The PDK used here is IHP SG13G2 with a modified .lib file: the timing, capacitance and power values were changed, while the .lef, .gds and wire RC files are unchanged. All results below are for the modified .lib, and differ from what the original PDK gives.

File: src/rtl/edge_channel.sv
// One channel of the edge event detector: input synchronizer, edge
// history, pulse stretcher and sticky pending flag.
//
// Ports:
//   clk, rst    - clock and asynchronous active-high reset
//   signal_in   - asynchronous level input
//   rise_en     - enable for rising-edge events
//   fall_en     - enable for falling-edge events
//   pend_clr    - clears the pending flag (a new event wins over it)
//   edge_pulse  - registered pulse, PULSE_LEN cycles per event
//   pending     - sticky flag, set when the pulse starts
module edge_channel #(
    parameter int SYNC_STAGES = 2,
    parameter int PULSE_LEN   = 1
) (
    input  logic clk,
    input  logic rst,
    input  logic signal_in,
    input  logic rise_en,
    input  logic fall_en,
    input  logic pend_clr,
    output logic edge_pulse,
    output logic pending
);

    localparam logic [7:0] RELOAD = 8'(PULSE_LEN - 1);

    logic [SYNC_STAGES-1:0] sync_q;
    logic                   s;
    logic                   h;
    logic                   rise;
    logic                   fall;
    logic                   ev;
    logic                   ev_q;
    logic [7:0]             cnt;

    // Synchronizer chain; bit 0 samples the asynchronous input.
    always_ff @(posedge clk or posedge rst) begin
        if (rst) begin
            sync_q <= '0;
        end else begin
            sync_q <= {sync_q[SYNC_STAGES-2:0], signal_in};
        end
    end

    assign s = sync_q[SYNC_STAGES-1];

    always_ff @(posedge clk or posedge rst) begin
        if (rst) begin
            h <= 1'b0;
        end else begin
            h <= s;
        end
    end

    // Enables are applied only when the event is evaluated, so changing
    // them never touches a pulse that has already started.
    assign rise = s & ~h & rise_en;
    assign fall = ~s & h & fall_en;
    assign ev   = rise | fall;

    // The event is registered once before it reaches the stretcher, which
    // gives SYNC_STAGES+1 cycles from a settled input to the pulse edge.
    always_ff @(posedge clk or posedge rst) begin
        if (rst) begin
            ev_q <= 1'b0;
        end else begin
            ev_q <= ev;
        end
    end

    // Stretcher: a reload while the pulse is high extends it seamlessly.
    always_ff @(posedge clk or posedge rst) begin
        if (rst) begin
            cnt        <= 8'd0;
            edge_pulse <= 1'b0;
        end else if (ev_q) begin
            cnt        <= RELOAD;
            edge_pulse <= 1'b1;
        end else if (edge_pulse) begin
            if (cnt == 8'd0) begin
                edge_pulse <= 1'b0;
            end else begin
                cnt <= cnt - 8'd1;
            end
        end
    end

    // Set has priority over clear.
    always_ff @(posedge clk or posedge rst) begin
        if (rst) begin
            pending <= 1'b0;
        end else if (ev_q) begin
            pending <= 1'b1;
        end else if (pend_clr) begin
            pending <= 1'b0;
        end
    end

endmodule

File: src/rtl/edge_event_detector.sv
// Multi-channel edge event detector: per-channel edge_channel instances,
// an OR of the pending flags and a lowest-index-first priority encoder.
//
// Ports:
//   clk, rst     - clock and asynchronous active-high reset
//   signal_in    - WIDTH asynchronous level inputs
//   rise_en      - per-channel rising-edge enable
//   fall_en      - per-channel falling-edge enable
//   pend_clr     - per-channel pending clear
//   edge_pulse   - per-channel stretched edge pulse
//   pending      - per-channel sticky event flags
//   any_pending  - OR of pending
//   first_idx    - lowest set pending index, 0 when none
module edge_event_detector #(
    parameter int WIDTH       = 8,
    parameter int SYNC_STAGES = 2,
    parameter int PULSE_LEN   = 1,
    localparam int IDX_W      = (WIDTH > 1) ? $clog2(WIDTH) : 1
) (
    input  logic             clk,
    input  logic             rst,
    input  logic [WIDTH-1:0] signal_in,
    input  logic [WIDTH-1:0] rise_en,
    input  logic [WIDTH-1:0] fall_en,
    input  logic [WIDTH-1:0] pend_clr,
    output logic [WIDTH-1:0] edge_pulse,
    output logic [WIDTH-1:0] pending,
    output logic             any_pending,
    output logic [IDX_W-1:0] first_idx
);

    for (genvar i = 0; i < WIDTH; i++) begin : g_ch
        edge_channel #(
            .SYNC_STAGES (SYNC_STAGES),
            .PULSE_LEN   (PULSE_LEN)
        ) u_ch (
            .clk        (clk),
            .rst        (rst),
            .signal_in  (signal_in[i]),
            .rise_en    (rise_en[i]),
            .fall_en    (fall_en[i]),
            .pend_clr   (pend_clr[i]),
            .edge_pulse (edge_pulse[i]),
            .pending    (pending[i])
        );
    end

    assign any_pending = |pending;

    // Scan from the top down so the lowest set index is written last.
    always_comb begin
        first_idx = '0;
        for (int i = WIDTH - 1; i >= 0; i--) begin
            if (pending[i]) begin
                first_idx = IDX_W'(i);
            end
        end
    end

endmodule

File: config.mk
export PLATFORM = ihp-sg13g2
export DESIGN_NAME = edge_event_detector
export DESIGN_NICKNAME = d
export VERILOG_FILES = /design/src/rtl/edge_channel.sv /design/src/rtl/edge_event_detector.sv
export SDC_FILE = /design/constraint.sdc
export NUM_CORES = 1
export LEC_CHECK = 0
export ABC_CLOCK_PERIOD_IN_PS = 4450
export BUFFER_PORTS_ARGS = -buffer_cell sg13g2_buf_4
export CAP_MARGIN = 5
export CORE_AREA = 17 17 184 121
export DETAILED_ROUTE_END_ITERATION = 7
export DIE_AREA = 0 0 201 138
export LIB_FILES = /design/modified/sg13g2_stdcell_typ_1p20V_25C.lib
export PLACE_DENSITY = 0.8
export SLEW_MARGIN = 20
export SYNTH_ARGS = -nofsm -noshare
export SYNTH_HDL_FRONTEND = slang
export SYNTH_SLANG_ARGS = --single-unit
File: constraint.sdc
create_clock -name clk -period 4.45 [get_ports clk]
set_input_delay 0.2225 -clock clk [delete_from_list [all_inputs] [get_ports clk]]
set_output_delay 0.2225 -clock clk [all_outputs]
set_load 0.03 [all_outputs]
File: ihp-sg13g2_excerpts/config.mk
# From ihp-sg13g2/config.mk (excerpt)
# A value set with ?= is a default, which the design's own settings replace.
export DONT_USE_CELLS += \
sg13g2_lgcp_1 \
sg13g2_sighold \
sg13g2_slgcp_1 \
sg13g2_dfrbp_2
export MIN_ROUTING_LAYER    ?= Metal2
export MAX_ROUTING_LAYER    ?= Metal5
File: ihp-sg13g2_excerpts/tech.lef
# From ihp-sg13g2/lef/sg13g2_tech.lef (excerpt)
LAYER Metal1
  TYPE ROUTING ;
  DIRECTION HORIZONTAL ;
  PITCH 0.42 ;
  WIDTH 0.16 ;
END Metal1
LAYER Metal2
  TYPE ROUTING ;
  DIRECTION VERTICAL ;
  PITCH 0.48 ;
  WIDTH 0.20 ;
END Metal2
LAYER Metal3
  TYPE ROUTING ;
  DIRECTION HORIZONTAL ;
  PITCH 0.42 ;
  WIDTH 0.20 ;
END Metal3
LAYER Metal4
  TYPE ROUTING ;
  DIRECTION VERTICAL ;
  PITCH 0.48 ;
  WIDTH 0.20 ;
END Metal4
LAYER Metal5
  TYPE ROUTING ;
  DIRECTION HORIZONTAL ;
  PITCH 0.42 ;
  WIDTH 0.20 ;
END Metal5
# From ihp-sg13g2/lef/sg13g2_stdcell.lef (excerpt)
SITE CoreSite
  CLASS CORE ;
  SIZE 0.48 BY 3.78 ;
END CoreSite
File: ihp-sg13g2_excerpts/setRC.tcl
# From ihp-sg13g2/setRC.tcl (excerpt)
# Resistance in kohm and capacitance in pF, per um of wire. Final timing uses extracted values instead.
set_layer_rc -layer Metal2 -resistance 2.53519E-03 -capacitance 1.69121E-04
set_layer_rc -layer Metal3 -resistance 1.54329E-03 -capacitance 1.82832E-04
set_layer_rc -layer Metal4 -resistance 6.31424E-04 -capacitance 1.66454E-04
set_layer_rc -layer Metal5 -resistance 6.84051E-04 -capacitance 8.57431E-05
set_wire_rc -signal -resistance 2.07259E-03 -capacitance 1.73072E-04
set_wire_rc -clock -resistance 2.48603E-03 -capacitance 1.44812E-04
File: ihp-sg13g2_excerpts/modified/cells.lib
/* modified .lib (not the original values) */
/* Excerpt of the modified library that the flow read. Cells: for some kinds of gate, the type with
   the most instances after synthesis (run 1). Some cells of the worst setup path after layout (run
   1) are included. Some of that path's arcs have their delay table, with only the index points near
   the path's slews and loads. Where several tables fit an arc's edges, the slowest sets its delay;
   tables that set no delay on this path are left out. Further tables are examples, with their first
   few index points only. Other cells, attributes and tables are omitted. */
/* /design/modified/sg13g2_stdcell_typ_1p20V_25C.lib (modified) */
library (sg13g2_stdcell_typ_1p20V_25C) {
  delay_model : table_lookup;
  capacitive_load_unit (1,pf);
  leakage_power_unit : "1pW";
  time_unit : "1ns";
  voltage_unit : "1V";
  nom_voltage : 1.2;
  power_lut_template (POWER_7x7ds1) {
    variable_1 : input_transition_time;
    variable_2 : total_output_net_capacitance;
  }
  lu_table_template (TIMING_DELAY_7x7ds1) {
    variable_1 : input_net_transition;
    variable_2 : total_output_net_capacitance;
  }
  power_lut_template (passive_POWER_7x1ds1) {
    variable_1 : input_transition_time;
  }
  cell (sg13g2_a21oi_1) {
    area : 9.072;
    cell_leakage_power : 98.4502;
    pin (Y) {
      direction : "output";
      function : "!((A1*A2)+B1)";
      internal_power () {
        related_pin : "B1";
        rise_power (POWER_7x7ds1) {
          index_1 ("0.0186, 0.0966, 0.174");
          index_2 ("0.001, 0.0234, 0.039");
          values ( \
            "0.00271188, 0.00325296, 0.00320304", \
            "0.00264, 0.00295201, 0.00301009", \
            "0.00282622, 0.00285944, 0.0029314" \
          );
        }
      }
    }
    pin (A1) {
      direction : "input";
      capacitance : 0.00310434;
    }
    pin (A2) {
      direction : "input";
      capacitance : 0.00314097;
    }
    pin (B1) {
      direction : "input";
      capacitance : 0.00296464;
    }
  }
  cell (sg13g2_a221oi_1) {
    area : 14.5152;
    pin (Y) {
      direction : "output";
      function : "!((A1*A2)+(B1*B2)+C1)";
      timing () {
        related_pin : "B1";
        timing_sense : negative_unate;
        timing_type : combinational;
        when : "(A1 * !A2 * B2 * !C1)";
        cell_rise (TIMING_DELAY_7x7ds1) {
          index_1 ("0.0966, 0.174");
          index_2 ("0.001, 0.0234");
          values ( \
            "0.164842, 0.440033", \
            "0.191141, 0.475088" \
          );
        }
      }
    }
    pin (A1) {
      direction : "input";
      capacitance : 0.00305555;
    }
    pin (A2) {
      direction : "input";
      capacitance : 0.00309254;
    }
    pin (B1) {
      direction : "input";
      capacitance : 0.00301227;
    }
    pin (B2) {
      direction : "input";
      capacitance : 0.00311121;
    }
    pin (C1) {
      direction : "input";
      capacitance : 0.00294158;
    }
  }
  cell (sg13g2_and2_1) {
    area : 9.072;
    cell_leakage_power : 71.5572;
    pin (X) {
      direction : "output";
      function : "(A*B)";
      timing () {
        related_pin : "A";
        timing_sense : positive_unate;
        timing_type : combinational;
        cell_rise (TIMING_DELAY_7x7ds1) {
          index_1 ("0.0186, 0.0966");
          index_2 ("0.001, 0.0234");
          values ( \
            "0.102761, 0.209377", \
            "0.152655, 0.26078" \
          );
        }
      }
    }
    pin (A) {
      direction : "input";
      capacitance : 0.00211032;
    }
    pin (B) {
      direction : "input";
      capacitance : 0.00210498;
    }
  }
  cell (sg13g2_buf_1) {
    area : 7.2576;
    cell_leakage_power : 60.6744;
    pin (X) {
      direction : "output";
      function : "A";
    }
    pin (A) {
      direction : "input";
      capacitance : 0.00230866;
    }
  }
  cell (sg13g2_buf_4) {
    area : 14.5152;
    pin (X) {
      direction : "output";
      function : "A";
      timing () {
        related_pin : "A";
        timing_sense : positive_unate;
        timing_type : combinational;
        cell_rise (TIMING_DELAY_7x7ds1) {
          index_1 ("0.0966, 0.174");
          index_2 ("0.001, 0.0936");
          values ( \
            "0.149707, 0.251841", \
            "0.188952, 0.294374" \
          );
        }
      }
    }
    pin (A) {
      direction : "input";
      capacitance : 0.00377619;
    }
  }
  cell (sg13g2_dfrbpq_1) {
    area : 48.9888;
    cell_leakage_power : 234.837;
    pin (Q) {
      direction : "output";
      function : "IQ";
      timing () {
        related_pin : "CLK";
        timing_sense : non_unate;
        timing_type : rising_edge;
        cell_rise (TIMING_DELAY_7x7ds1) {
          index_1 ("0.0186, 0.0966, 0.174");
          index_2 ("0.0234, 0.039");
          values ( \
            "0.197185, 0.235736", \
            "0.231135, 0.269789", \
            "0.253873, 0.292517" \
          );
        }
      }
    }
    pin (CLK) {
      direction : "input";
      capacitance : 0.00235423;
      internal_power () {
        rise_power (passive_POWER_7x1ds1) {
          index_1 ("0.0186, 0.0966, 0.174");
          values ( \
            "0.00762229, 0.00735574, 0.00737396" \
          );
        }
      }
    }
    pin (D) {
      direction : "input";
      capacitance : 0.00120668;
    }
    pin (RESET_B) {
      direction : "input";
      capacitance : 0.00432366;
    }
    ff (IQ,IQN) {
      clear : "RESET_B'";
      clocked_on : "CLK";
      next_state : "D";
    }
  }
  cell (sg13g2_inv_1) {
    area : 5.4432;
    cell_leakage_power : 31.5016;
    pin (Y) {
      direction : "output";
      function : "!(A)";
      timing () {
        related_pin : "A";
        timing_sense : negative_unate;
        timing_type : combinational;
        cell_rise (TIMING_DELAY_7x7ds1) {
          index_1 ("0.0186, 0.0966, 0.174");
          index_2 ("0.001, 0.0234");
          values ( \
            "0.0292019, 0.120554", \
            "0.0565634, 0.180878", \
            "0.0702322, 0.228663" \
          );
        }
      }
    }
    pin (A) {
      direction : "input";
      capacitance : 0.00232263;
    }
  }
  cell (sg13g2_mux2_1) {
    area : 18.144;
    cell_leakage_power : 211.852;
    pin (X) {
      direction : "output";
      function : "(!S*A0)+(S*A1)";
      timing () {
        related_pin : "A0";
        timing_sense : positive_unate;
        timing_type : combinational;
        cell_rise (TIMING_DELAY_7x7ds1) {
          index_1 ("0.0186, 0.0966, 0.174");
          index_2 ("0.001, 0.0234");
          values ( \
            "0.0715415, 0.135491", \
            "0.103701, 0.167952", \
            "0.125585, 0.190644" \
          );
        }
      }
    }
    pin (A0) {
      direction : "input";
      capacitance : 0.00275274;
    }
    pin (A1) {
      direction : "input";
      capacitance : 0.00285576;
    }
    pin (S) {
      direction : "input";
      capacitance : 0.00499981;
    }
  }
  cell (sg13g2_nand2_1) {
    area : 7.2576;
    cell_leakage_power : 62.5591;
    pin (Y) {
      direction : "output";
      function : "!(A*B)";
      timing () {
        related_pin : "A";
        timing_sense : negative_unate;
        timing_type : combinational;
        cell_rise (TIMING_DELAY_7x7ds1) {
          index_1 ("0.0186, 0.0966");
          index_2 ("0.001, 0.0234, 0.039");
          values ( \
            "0.0279431, 0.106838, 0.160018", \
            "0.0537579, 0.159301, 0.214378" \
          );
        }
      }
    }
    pin (A) {
      direction : "input";
      capacitance : 0.00303023;
    }
    pin (B) {
      direction : "input";
      capacitance : 0.00312703;
    }
  }
  cell (sg13g2_nor2_1) {
    area : 7.2576;
    cell_leakage_power : 56.388;
    pin (Y) {
      direction : "output";
      function : "!(A+B)";
    }
    pin (A) {
      direction : "input";
      capacitance : 0.00258458;
    }
    pin (B) {
      direction : "input";
      capacitance : 0.0024812;
    }
  }
  cell (sg13g2_nor2b_1) {
    area : 9.072;
    pin (Y) {
      direction : "output";
      function : "!(A+!B_N)";
      timing () {
        related_pin : "B_N";
        timing_sense : positive_unate;
        timing_type : combinational;
        cell_rise (TIMING_DELAY_7x7ds1) {
          index_1 ("0.0186, 0.0966");
          index_2 ("0.001, 0.0234");
          values ( \
            "0.076204, 0.215391", \
            "0.111755, 0.251204" \
          );
        }
      }
    }
    pin (A) {
      direction : "input";
      capacitance : 0.00248496;
    }
    pin (B_N) {
      direction : "input";
      capacitance : 0.00192604;
    }
  }
  cell (sg13g2_o21ai_1) {
    area : 9.072;
    cell_leakage_power : 73.4512;
    pin (Y) {
      direction : "output";
      function : "!((A1+A2)*B1)";
      timing () {
        related_pin : "A2";
        timing_sense : negative_unate;
        timing_type : combinational;
        cell_fall (TIMING_DELAY_7x7ds1) {
          index_1 ("0.0186, 0.0966, 0.174");
          index_2 ("0.001, 0.0234");
          values ( \
            "0.0522988, 0.177785", \
            "0.0832122, 0.224426", \
            "0.100111, 0.262877" \
          );
        }
      }
      internal_power () {
        related_pin : "B1";
        rise_power (POWER_7x7ds1) {
          index_1 ("0.0186, 0.0966");
          index_2 ("0.001, 0.0234, 0.039");
          values ( \
            "0.00205411, 0.00267701, 0.00266777", \
            "0.00186809, 0.00239073, 0.002438" \
          );
        }
      }
    }
    pin (A1) {
      direction : "input";
      capacitance : 0.00279839;
    }
    pin (A2) {
      direction : "input";
      capacitance : 0.0027727;
    }
    pin (B1) {
      direction : "input";
      capacitance : 0.00266399;
    }
  }
  cell (sg13g2_or3_1) {
    area : 12.7008;
    cell_leakage_power : 89.0038;
    pin (X) {
      direction : "output";
      function : "(A+B+C)";
      timing () {
        related_pin : "A";
        timing_sense : positive_unate;
        timing_type : combinational;
        cell_rise (TIMING_DELAY_7x7ds1) {
          index_1 ("0.0186, 0.0966, 0.174");
          index_2 ("0.001, 0.0234");
          values ( \
            "0.0877967, 0.179788", \
            "0.143401, 0.235929", \
            "0.181205, 0.275218" \
          );
        }
      }
    }
    pin (A) {
      direction : "input";
      capacitance : 0.00264611;
    }
    pin (B) {
      direction : "input";
      capacitance : 0.00257818;
    }
    pin (C) {
      direction : "input";
      capacitance : 0.00245114;
    }
  }
  cell (sg13g2_xnor2_1) {
    area : 14.5152;
    cell_leakage_power : 111.017;
    pin (Y) {
      direction : "output";
      function : "!(A^B)";
      timing () {
        related_pin : "A";
        timing_sense : non_unate;
        timing_type : combinational;
        cell_rise (TIMING_DELAY_7x7ds1) {
          index_1 ("0.0186, 0.0966");
          index_2 ("0.001, 0.0234, 0.039");
          values ( \
            "0.0783304, 0.268438, 0.39794", \
            "0.11799, 0.31476, 0.444786" \
          );
        }
      }
    }
    pin (A) {
      direction : "input";
      capacitance : 0.00573423;
    }
    pin (B) {
      direction : "input";
      capacitance : 0.00519008;
    }
  }
}
The following results are with the modified .lib, not the original.
* The excerpt's cells in the synthesized netlist (run 1)
** Instances and area
- dfrbpq_1 :: count 112, area 5486.7 um^2
- a21oi_1 :: count 48, area 435.5 um^2
- o21ai_1 :: count 39, area 353.8 um^2
- nand2_1 :: count 37, area 268.5 um^2
- buf_1 :: count 30, area 217.7 um^2
- nor2_1 :: count 28, area 203.2 um^2
- inv_1 :: count 23, area 125.2 um^2
- nor2b_1 :: count 13, area 117.9 um^2
- or3_1 :: count 9, area 114.3 um^2
- mux2_1 :: count 6, area 108.9 um^2
- and2_1 :: count 6, area 54.4 um^2
- xnor2_1 :: count 3, area 43.5 um^2
- a221oi_1 :: count 2, area 29.0 um^2
- other types (14) :: count 143, area 1525.9 um^2
- all cells :: count 499, area 9084.7 um^2

* Slew, load and delay along the final worst setup path (run 1)
With extracted wires. A load is pins plus wire; the timer also models wire resistance, so a delay can differ from the table's value at that load.
** Launch
- Path type :: reg2out
- Clock arrival at the launching flip-flop :: 0.4113 ns
** Arc by arc
- dfrbpq_1 :: arc CLK -> Q, edge in and out rise -> rise, wire delay to the input 0.0000 ns, slew at the input 0.0419 ns, fanout 5, load 0.0243 pF, arc delay 0.2094 ns
- nor2b_1 :: arc B_N -> Y, edge in and out rise -> rise, wire delay to the input 0.0003 ns, slew at the input 0.0931 ns, fanout 1, load 0.0045 pF, arc delay 0.1321 ns
- o21ai_1 :: arc A2 -> Y, edge in and out rise -> fall, wire delay to the input 0.0000 ns, slew at the input 0.0669 ns, fanout 1, load 0.0090 pF, arc delay 0.1195 ns
- a221oi_1 :: arc B1 -> Y, edge in and out fall -> rise, wire delay to the input 0.0002 ns, slew at the input 0.1007 ns, fanout 1, load 0.0045 pF, arc delay 0.2095 ns
- buf_4 :: arc A -> X, edge in and out rise -> rise, wire delay to the input 0.0000 ns, slew at the input 0.1709 ns, fanout 1, load 0.0340 pF, arc delay 0.2246 ns
** End of the path
- Arrival time :: 1.3075 ns
- Required time :: 4.2275 ns
- Setup slack :: 2.9200 ns

The following results are with the modified .lib, not the original.
==> results of run 1 <==
==> per-stage QoR <==
| stage | cell area, um^2 | std cells |
|---|---|---|
| 3_5_place_dp | 9800 | 545 |
| 5_1_grt | 10800 | 577 |
| 2_1_floorplan | 9080 | 499 |
| 6_report | 10800 | 577 |
| 4_1_cts | 10800 | 576 |
| 3_3_place_gp | 9800 | 545 |
==> cell type report <==
cell class	count	area share (%)
Clock buffer	17	6.94
Inverter	23	1.16
Multi-Input combinational cell	333	30.1
Sequential cell	112	50.8
Timing Repair Buffer	92	11.0
==> power by group through the flow <==
stage                     clock network [W]  registers [W]  logic [W]
after floorplan                           0       0.000977  0.0000736
after global placement                    0       0.000980   0.000108
after detailed placement                  0       0.000981   0.000111
after CTS                          0.000692       0.000970   0.000118
after global routing               0.000730       0.000973   0.000128
final                              0.000676       0.000970   0.000117
==> cell families (layout without fill, tap and decap cells) <==
logic type	count (synthesis)	after routing	synth area share, %
flip-flops	112	112	60.4
buffers and inverters	54	132	3.87
multiplexers	6	6	1.20
AO/OA/AOI/OAI	105	105	11.2
AND/OR/NAND/NOR	218	218	22.6
XOR/XNOR	4	4	0.639
==> layer usage <==
metal,vias up,part of all wire (%),wire length [um]
Metal1,1953,-,-
Metal3,79,45,6590
Metal2,1722,53,7640
Metal5,-,0,0
Metal4,0,1.9,282
==> sequential cells by signal, indices dropped and copies added (netlist names) <==
register and count:
g_ch.u_ch.pending 8, g_ch.u_ch.edge_pulse 8, g_ch.u_ch.ev_q 8, g_ch.u_ch.cnt 64
g_ch.u_ch.h 8, g_ch.u_ch.sync_q 16
==> cell usage in the layout (no fill, tap or decap), types with 2 or more instances in the layout <==
| master | n |
|---|---|
| dlygate4sd3_1 | 15 |
| or2_1 | 6 |
| and4_1 | 2 |
| or3_1 | 9 |
| and2_1 | 6 |
| nor4_1 | 18 |
| a21o_1 | 16 |
| nor2b_1 | 13 |
| a21oi_1 | 48 |
| nand2b_2 | 2 |
| nand2b_1 | 36 |
| nand2_1 | 37 |
| nand3_1 | 10 |
| a221oi_1 | 2 |
| buf_1 | 24 |
| xnor2_1 | 3 |
| o21ai_1 | 39 |
| nor2_1 | 28 |
| nand3b_1 | 19 |
| nor3_1 | 25 |
| dfrbpq_1 | 112 |
| mux2_1 | 6 |
| or4_1 | 5 |
| buf_4 | 53 |
| inv_1 | 23 |
| buf_16 | 16 |
==> worst max-delay path, stage by stage (launching register included) <==
cell and delay, ns:
dfrbpq_1 0.21, nor2b_1 0.13, o21ai_1 0.12, a221oi_1 0.21, buf_4 0.22
==> how the worst min path moves through the flow <==
stage	cells past startpoint	start	to	slack (ns)
finish	3	fall_en[4]	g_ch[4].u_ch.ev_q	0.02
global placement	0	g_ch[6].u_ch.sync_q[0]	g_ch[6].u_ch.sync_q[1]	0.16
detailed placement	0	g_ch[6].u_ch.sync_q[0]	g_ch[6].u_ch.sync_q[1]	0.16
CTS	3	fall_en[6]	g_ch[6].u_ch.ev_q	0.005
global route	3	fall_en[4]	g_ch[4].u_ch.ev_q	0.006
floorplan	0	g_ch[0].u_ch.sync_q[0]	g_ch[0].u_ch.sync_q[1]	0.16
==> repair_timing <==
item | in CTS | in global routing
hold endpoints to repair | 13 | 1
setup buffers | 0 | 0
hold buffers | 14 | 1
==> run metrics, run 1 <==
first-pass GRT wire length=24100 um; CP Capture Point=first_idx[0]; post-synth design cell area=about 9000 um^2; sequential power share=roughly 55%; top-count cell post-synth=dfrbpq_1; clock share of power=38.3%; Clock Latency Late Sink=0.41 ns; max-fanout violation count=1; Setup TNS=0 ns; worst reg2reg path endpoint=g_ch[3].u_ch.edge_pulse; status=finished with violations; via/cell ratio=about 6.5; Avg Cell Area, Syn=around 18 um^2; share of cells above drive strength 1=12.8%; I/O pin total=54; Worst Setup End Kind=output port; f_max=approximately 650 MHz; Port Buffer Count=53; wire length per cell=25.2 um; top cells by count, synth=112 x dfrbpq_1, 48 x a21oi_1, 39 x o21ai_1, 37 x nand2_1, 36 x nand2b_1; register area share after synthesis=60.4%; HP Class=input port to register; internal power=0.00143 W; total count of hold-check failures in the final report=0; switch share=18.7%; post-route minimum period=1.53 ns; Distinct cells, synth=27; Slew @ Worst Pin=0.385 ns; grt Metal2 use=18.0%; fin util=63.5%; Synth Net Count=533; fill cell count=800; R2R setup slack=3.16 ns; Sink Count=112; Die Area=27700 um^2; max-slew violation count=0; well tap count=0; initial antenna violation count=0; vias in the first global route=3903; DP Wirelength=10900 um; largest net degree at the start of global routing=17; n_diodes=0; CTS max path bufs=2; Pwr Total=between 0.0015 and 0.002 W; VDD IR-drop max=~1.4 mV; most common flop cell mapped by yosys=dfrbpq_1; WHS=0.0229 ns; leading area contributor after synthesis=dfrbpq_1; gp weighted congestion=roughly 0.49; CTS Buf Count=17; antenna-violating nets left=0; Nets=613; failing checks=fanout limit; FF+latch area=5490 um^2; worst slack at placement=about 2.8 ns; CP Class=register to output port; DRC Markers=0; CTS tree=done; area occupied by multi-input gates=3250 um^2; period utilization=34.4%; relative slew slack=roughly 85%; total iterations of the first detailed-routing run=4; CP Launch Type=register; PostCTS Resize Cnt=0; crit-path max FO=5; RSZ-0062 raised after global routing=false; Comb power frac=6.6%; Crit path required time=4.23 ns; Psw=between 0.0003 and 0.0004 W; Clock transition at path regs=~0.040 ns; first-iteration detailed-routing DRC count=247; P per Cell Area=163 nW/um^2; Final Skew=0.00292 ns; Synth top area share=between 60% and 70%; grt Metal4 use=0.0158%; CP Data Arrival Time=1.31 ns; P_leak=229 nW; die span in y=138 um; std cell rows=27; gr ovfl total=0; setup violators final=0; top cells by area, synth=dfrbpq_1 60%, a21oi_1 4.8%, o21ai_1 3.9%; origin of the critical flop-to-flop path=g_ch[3].u_ch.cnt[4]; max cap viols=0; Setup WS post-layout=2.92 ns; final WL=about 15000 um; root buf cell=buf_8; vias post-DR=3754; Initial Util=roughly 53%; Metal3 Use GR=12.0%; Ys Warns=1; Die Width=201 um; gr usage total=7.35%; Most Crowded Layer GR=Metal2; R2R depth=4; Cells after Synth=499; Synth Register Bits=112; Crit. Startpoint=g_ch[7].u_ch.pending; Core Footprint=17000 um^2; Area Growth Syn to Fin=18.8%; htree depth=4
Power figures use the tool's default switching activity.
==> run 2: changes to the inputs <==
--- a/config.mk
+++ b/config.mk
@@ -5,7 +5,7 @@
 export SDC_FILE = /design/constraint.sdc
 export NUM_CORES = 1
 export LEC_CHECK = 0
-export ABC_CLOCK_PERIOD_IN_PS = 4450
+export ABC_CLOCK_PERIOD_IN_PS = 1500
 export BUFFER_PORTS_ARGS = -buffer_cell sg13g2_buf_4
 export CAP_MARGIN = 5
 export CORE_AREA = 17 17 184 121
==> constraint.sdc (replaced) <==
create_clock -name clk -period 1.5 [get_ports clk]
set_input_delay 0.075 -clock clk [delete_from_list [all_inputs] [get_ports clk]]
set_output_delay 0.075 -clock clk [all_outputs]
set_load 0.03 [all_outputs]
The following results are with the modified .lib, not the original.
==> run 2 against run 1 <==
Compared with the run above: the run still ends with fanout limit unresolved; clock power grew to 3.0 times the previous value; flip-flop and latch count stayed put; non-clock buffer count grew 22; first-iteration DRC count rose by 17%; setup slack worse by 2.8 ns; sequential power grew to 3.0 times the previous value; global-route usage barely moved; cell count increased by 3.8%; combinational power grew to 3.2 times the previous value; clock-buffer cell count unchanged; wire length down 0.35%; critical path type unchanged; highest routed layer unchanged.
==> run metrics, run 2 (synthesis results as in run 1) <==
status=finished with violations; failing checks=fanout limit; initial antenna violation count=0 (unchanged); Sink Count=112 (unchanged); Clock transition at path regs=0.04 ns (about the same); gr usage total=7.31% (-0.035 points); R2R setup slack=0.18 ns (-2.98 ns); period utilization=90.7%; Nets=635 (+3.6%); crit-path max FO=5 (unchanged); PostCTS Resize Cnt=0 (unchanged); DRC Markers=0 (unchanged); RSZ-0062 raised after global routing=false; wire length per cell=24.1 um (-4.0%); Most flops, register=g_ch.u_ch.cnt; Hold Path Sink=g_ch[3].u_ch.sync_q[1]; worst reg2reg path endpoint=g_ch[3].u_ch.edge_pulse; f_max=735 MHz; final WL=14500 um (-0.35%); HP Class=register to register; Core Footprint=17000 um^2 (unchanged); CP Data Arrival Time=1.29 ns (-0.02 ns); slowest library cell on the worst path=buf_4; antenna-violating nets left=0 (unchanged); most common cell after layout, fill and taps aside=dfrbpq_1; well tap count=0 (unchanged); Crit path required time=1.42 ns (-2.81 ns); relative slew slack=83.0% (-1.6 points); root buf cell=buf_8; CP Launch Type=register; CP cell instances=nor2b_1 -> o21ai_1 -> a221oi_1 -> buf_4; R2R depth=4 (unchanged); setup violators final=0 (unchanged); CTS tree=done; post-route minimum period=1.36 ns; die span in y=138 um (unchanged); Slew @ Worst Pin=0.425 ns (+0.0402 ns); vias in the first global route=3944 (+1.1%); first-iteration detailed-routing DRC count=288 (+17%); commonest non-fill, non-tap cells in the layout=112 x dfrbpq_1, 53 x buf_4, 48 x a21oi_1, 39 x o21ai_1, 37 x nand2_1; Largest register FFs=64 (unchanged); I/O pin total=54 (unchanged); P per Cell Area=473 nW/um^2 (+190%); share of cells above drive strength 1=13.5% (+0.70 points); Clock Latency Late Sink=0.41 ns (about the same); Largest stage delay, worst path=0.23 ns (about the same); worst min-delay path startpoint=g_ch[3].u_ch.sync_q[0]; gr ovfl total=0 (unchanged); gp weighted congestion=0.483 (-0.54%); Die Width=201 um (unchanged); P_leak=225 nW (-1.7%); fill cell count=758 (-5.3%); max cap viols=0 (unchanged); max-fanout violation count=1 (unchanged); Worst Setup End Kind=output port; Initial Util=53.4% (unchanged); VDD IR-drop max=6.21 mV (+360%); htree depth=4 (unchanged); max-slew violation count=0 (unchanged); Port Buffer Count=53 (unchanged); total count of hold-check failures in the final report=0 (unchanged); Die Area=27700 um^2 (unchanged); n_diodes=0 (unchanged); origin of the critical flop-to-flop path=g_ch[3].u_ch.cnt[4]; total iterations of the first detailed-routing run=4 (unchanged); first-pass GRT wire length=24000 um (-0.42%); Pwr Total=0.00527 W (+200%); Top Registers=g_ch.u_ch.cnt x64, g_ch.u_ch.sync_q x16; CTS Buf Count=17 (unchanged); Final Skew=0.00565 ns (+0.00273 ns); std cell rows=27 (unchanged); via/cell ratio=6.38 (-2.0%); vias post-DR=3819 (+1.7%); Setup TNS=0 ns (unchanged); CP Class=register to output port; largest net degree at the start of global routing=17 (unchanged); hold depth=0 (-3); DP Wirelength=10700 um (-2.0%); Area Growth Syn to Fin=22.8%; CTS max path bufs=2 (unchanged)
-- run 2: cell count changes in the layout (fill, tap and decap cells not counted) --
cell and delta:
dlygate4sd3_1 +18, buf_2 +4, buf_1 -2, buf_8 +2, inv_1 -1, inv_2 +1
-- run 2: how the worst max path moves through the flow --
| stage | start | end |
|---|---|---|
| floorplan | rst | g_ch[0].u_ch.cnt[0] |
| global placement | g_ch[3].u_ch.cnt[4] | g_ch[3].u_ch.edge_pulse |
| detailed placement | g_ch[3].u_ch.cnt[4] | g_ch[3].u_ch.edge_pulse |
| CTS | g_ch[7].u_ch.pending | first_idx[0] |
| global route | g_ch[7].u_ch.pending | first_idx[0] |
| finish | g_ch[7].u_ch.pending | first_idx[0] |
-- run 2: stage by stage --
stage / hold slack, ns / cell area (um^2) / instances / setup WS [ns] / util (%)
4_1_cts: 0.172 / 11200 / 599 / 0.107 / 65.7
6_report: 0.172 / 11200 / 599 / 0.139 / 65.7
3_5_place_dp: 0.164 / 9870 / 549 / 0.221 / 58.1
3_3_place_gp: 0.163 / 9850 / 546 / 0.290 / 57.9
5_1_grt: 0.169 / 11200 / 599 / 0.0395 / 65.7
2_1_floorplan: 0.104 / 9090 / 499 / 0.0790 / -
-- run 2: layer usage --
layer	GRT usage, %	vias up	wire (um)
Metal1	-	2004	-
Metal5	0	-	0
Metal4	0.0791	0	344
Metal3	11.3	63	6110
Metal2	18.6	1752	8010
-- run 2: cell type report --
class | count | area (um^2) | share of cell area (%)
Sequential cell | 112 | 5490 | 49.2
Multi-Input combinational cell | 333 | 3250 | 29.1
Timing Repair Buffer | 114 | 1550 | 13.9
Clock buffer | 17 | 749 | 6.71
Inverter | 23 | 127 | 1.14
-- run 2: what timing repair did --
| item | 4_1_cts | 5_1_grt |
|---|---|---|
| setup buffers | 0 | 0 |
| endpoints found under the hold margin | 27 | 0 |
| hold buffers | 33 | 0 |
-- run 2: power by group --
group | switching [W] | total, W | internal [W]
Combinational | 0.000183 | 0.000380 | 0.000197
Sequential | 0.0000531 | 0.00288 | 0.00282
Clock | 0.000758 | 0.00202 | 0.00126
-- run 2: worst max-delay path, delay by kind of cell, from the launching register on --
| family | cells | cell delay [ns] |
|---|---|---|
| buffers and inverters | 1 | 0.23 |
| AND/OR/NAND/NOR | 1 | 0.13 |
| flip-flops | 1 | 0.21 |
| AO/OA/AOI/OAI | 2 | 0.31 |
==> run 3: changes to the inputs <==
--- a/config.mk
+++ b/config.mk
@@ -5,7 +5,7 @@
 export SDC_FILE = /design/constraint.sdc
 export NUM_CORES = 1
 export LEC_CHECK = 0
-export ABC_CLOCK_PERIOD_IN_PS = 1500
+export ABC_CLOCK_PERIOD_IN_PS = 1700
 export BUFFER_PORTS_ARGS = -buffer_cell sg13g2_buf_4
 export CAP_MARGIN = 5
 export CORE_AREA = 17 17 184 121
==> constraint.sdc (replaced) <==
create_clock -name clk -period 1.7 [get_ports clk]
set_input_delay 0.085 -clock clk [delete_from_list [all_inputs] [get_ports clk]]
set_output_delay 0.085 -clock clk [all_outputs]
set_load 0.03 [all_outputs]
The following results are with the modified .lib, not the original.
==> run 3 against run 2 <==
Compared with the run above: the run still ends with fanout limit unresolved; flip-flop and latch count stayed put; wire length decreased by 2.5%; via count decreased by 0.58%; design area shrank 0.55%; critical path type unchanged; largest power group unchanged; highest routed layer unchanged.
==> run metrics, run 3 (synthesis results as in run 1) <==
max-slew violation count=0 (unchanged); Most flops, register=g_ch.u_ch.cnt; std cell rows=27 (unchanged); status=finished with violations; total iterations of the first detailed-routing run=4 (unchanged); Nets=633 (-0.31%); Clock Latency Late Sink=0.41 ns (about the same); Final Skew=0.00438 ns (-0.00127 ns); max-fanout violation count=1 (unchanged); DRC Markers=0 (unchanged); CTS max path bufs=2 (unchanged); post-route minimum period=1.39 ns; I/O pin total=54 (unchanged); CTS tree=done; Die Area=27700 um^2 (unchanged); most common cell after layout, fill and taps aside=dfrbpq_1; gr ovfl total=0 (unchanged); Clock transition at path regs=0.04 ns (about the same); share of cells above drive strength 1=12.7% (-0.79 points); Largest register FFs=64 (unchanged); RSZ-0062 raised after global routing=false; initial antenna violation count=0 (unchanged); Setup TNS=0 ns (unchanged); setup violators final=0 (unchanged); gp weighted congestion=0.488 (+0.95%); P per Cell Area=419 nW/um^2 (-11%); wire length per cell=23.6 um (-2.2%); htree depth=4 (unchanged); Worst Setup End Kind=output port; VDD IR-drop max=12.9 mV (+110%); P_leak=225 nW (about the same); max cap viols=0 (unchanged); total count of hold-check failures in the final report=0 (unchanged); Area Growth Syn to Fin=22.2%; Final Cell Area=11100 um^2 (-0.55%); Initial Util=53.4% (unchanged); Crit path required time=1.62 ns (+0.20 ns); gr usage total=7.17% (-0.14 points); period utilization=just over 80%; CTS Buf Count=17 (unchanged); via/cell ratio=6.36 (-0.24%); Slew @ Worst Pin=0.396 ns (-0.0288 ns); relative slew slack=84.2% (+1.1 points); DP Wirelength=10300 um (-3.0%); Core Footprint=17000 um^2 (unchanged); commonest non-fill, non-tap cells in the layout=112 x dfrbpq_1, 53 x buf_4, 48 x a21oi_1, 39 x o21ai_1, 37 x nand2_1; first-pass GRT wire length=23500 um (-2.4%); CP Launch Type=register; final WL=14100 um (-2.5%); die span in y=138 um (unchanged); PostCTS Resize Cnt=0 (unchanged); Port Buffer Count=53 (unchanged); antenna-violating nets left=0 (unchanged); vias in the first global route=3833 (-2.8%); n_diodes=0 (unchanged); number of hold buffers added after cts=32 (-3.0%); well tap count=0 (unchanged); CP Data Arrival Time=1.31 ns (+0.02 ns); CP Class=register to output port; Setup Fix Bufs, Post-CTS=0 (unchanged); fill cell count=765 (+0.92%); first-iteration detailed-routing DRC count=264 (-8.3%); FF+latch area=5490 um^2 (unchanged); Die Width=201 um (unchanged); largest net degree at the start of global routing=17 (unchanged); Top Registers=g_ch.u_ch.cnt x64, g_ch.u_ch.sync_q x16; HP Class=input port to async pin; failing checks=fanout limit; area occupied by multi-input gates=3250 um^2 (unchanged); crit-path max FO=5 (unchanged); f_max=slightly above 700 MHz; root buf cell=buf_8; DP Area=9830 um^2 (-0.46%); vias post-DR=3797 (-0.58%); Sink Count=112 (unchanged)
## run 3: layout make-up
type                    count  area share [%]
inverters                  23            1.14
multi-input cells         333            29.2
flip-flops and latches    112            49.4
repair buffers            112            13.4
clock buffers              17            6.75
## run 3: power breakdown
group,internal (W),switching (W),total [W]
Combinational,0.000170,0.000159,0.000329
Clock,0.00111,0.000666,0.00178
Sequential,0.00249,0.0000480,0.00254
## run 3: routing by layer
| metal | global-route usage, % | routed length, um | up-vias |
|---|---|---|---|
| Metal5 | 0 | 0 | - |
| Metal4 | 0 | 238 | 0 |
| Metal3 | 11.2 | 6160 | 53 |
| Metal2 | 18.2 | 7700 | 1746 |
| Metal1 | - | - | 1998 |
## run 3: worst max-delay path, cell delays in order, from the launching register on
cell	delay, ns
dfrbpq_1	0.21
nor2b_1	0.13
o21ai_1	0.11
a221oi_1	0.21
buf_4	0.23
## run 3: path summary, 6_finish.rpt
path | slack, ns | depth (start not counted) | to | startpoint
hold / removal | 0.15 | 3 | g_ch[3].u_ch.cnt[3] | rst
setup / recovery | 0.31 | 4 | first_idx[0] | g_ch[7].u_ch.pending
min in group clk | 0.17 | 0 | g_ch[4].u_ch.sync_q[1] | g_ch[4].u_ch.sync_q[0]
max in group asynchronous | 1.11 | 4 | g_ch[0].u_ch.ev_q | rst
setup reg to reg | 0.45 | 4 | g_ch[3].u_ch.edge_pulse | g_ch[3].u_ch.cnt[4]
hold reg to reg | 0.17 | 0 | g_ch[4].u_ch.sync_q[1] | g_ch[4].u_ch.sync_q[0]
## run 3: stage by stage
| stage | std cells | util [%] | total power (W) | hold slack (ns) | setup slack [ns] |
|---|---|---|---|---|---|
| finish | 597 | 65.3 | 0.00465 | 0.148 | 0.308 |
| global placement | 548 | 57.8 | 0.00285 | 0.163 | 0.484 |
| CTS | 597 | 65.3 | 0.00469 | 0.142 | 0.282 |
| floorplan | 499 | - | 0.00274 | 0.114 | 0.269 |
| detailed placement | 548 | 57.8 | 0.00286 | 0.163 | 0.463 |
| global route | 597 | 65.3 | 0.00482 | 0.162 | 0.200 |
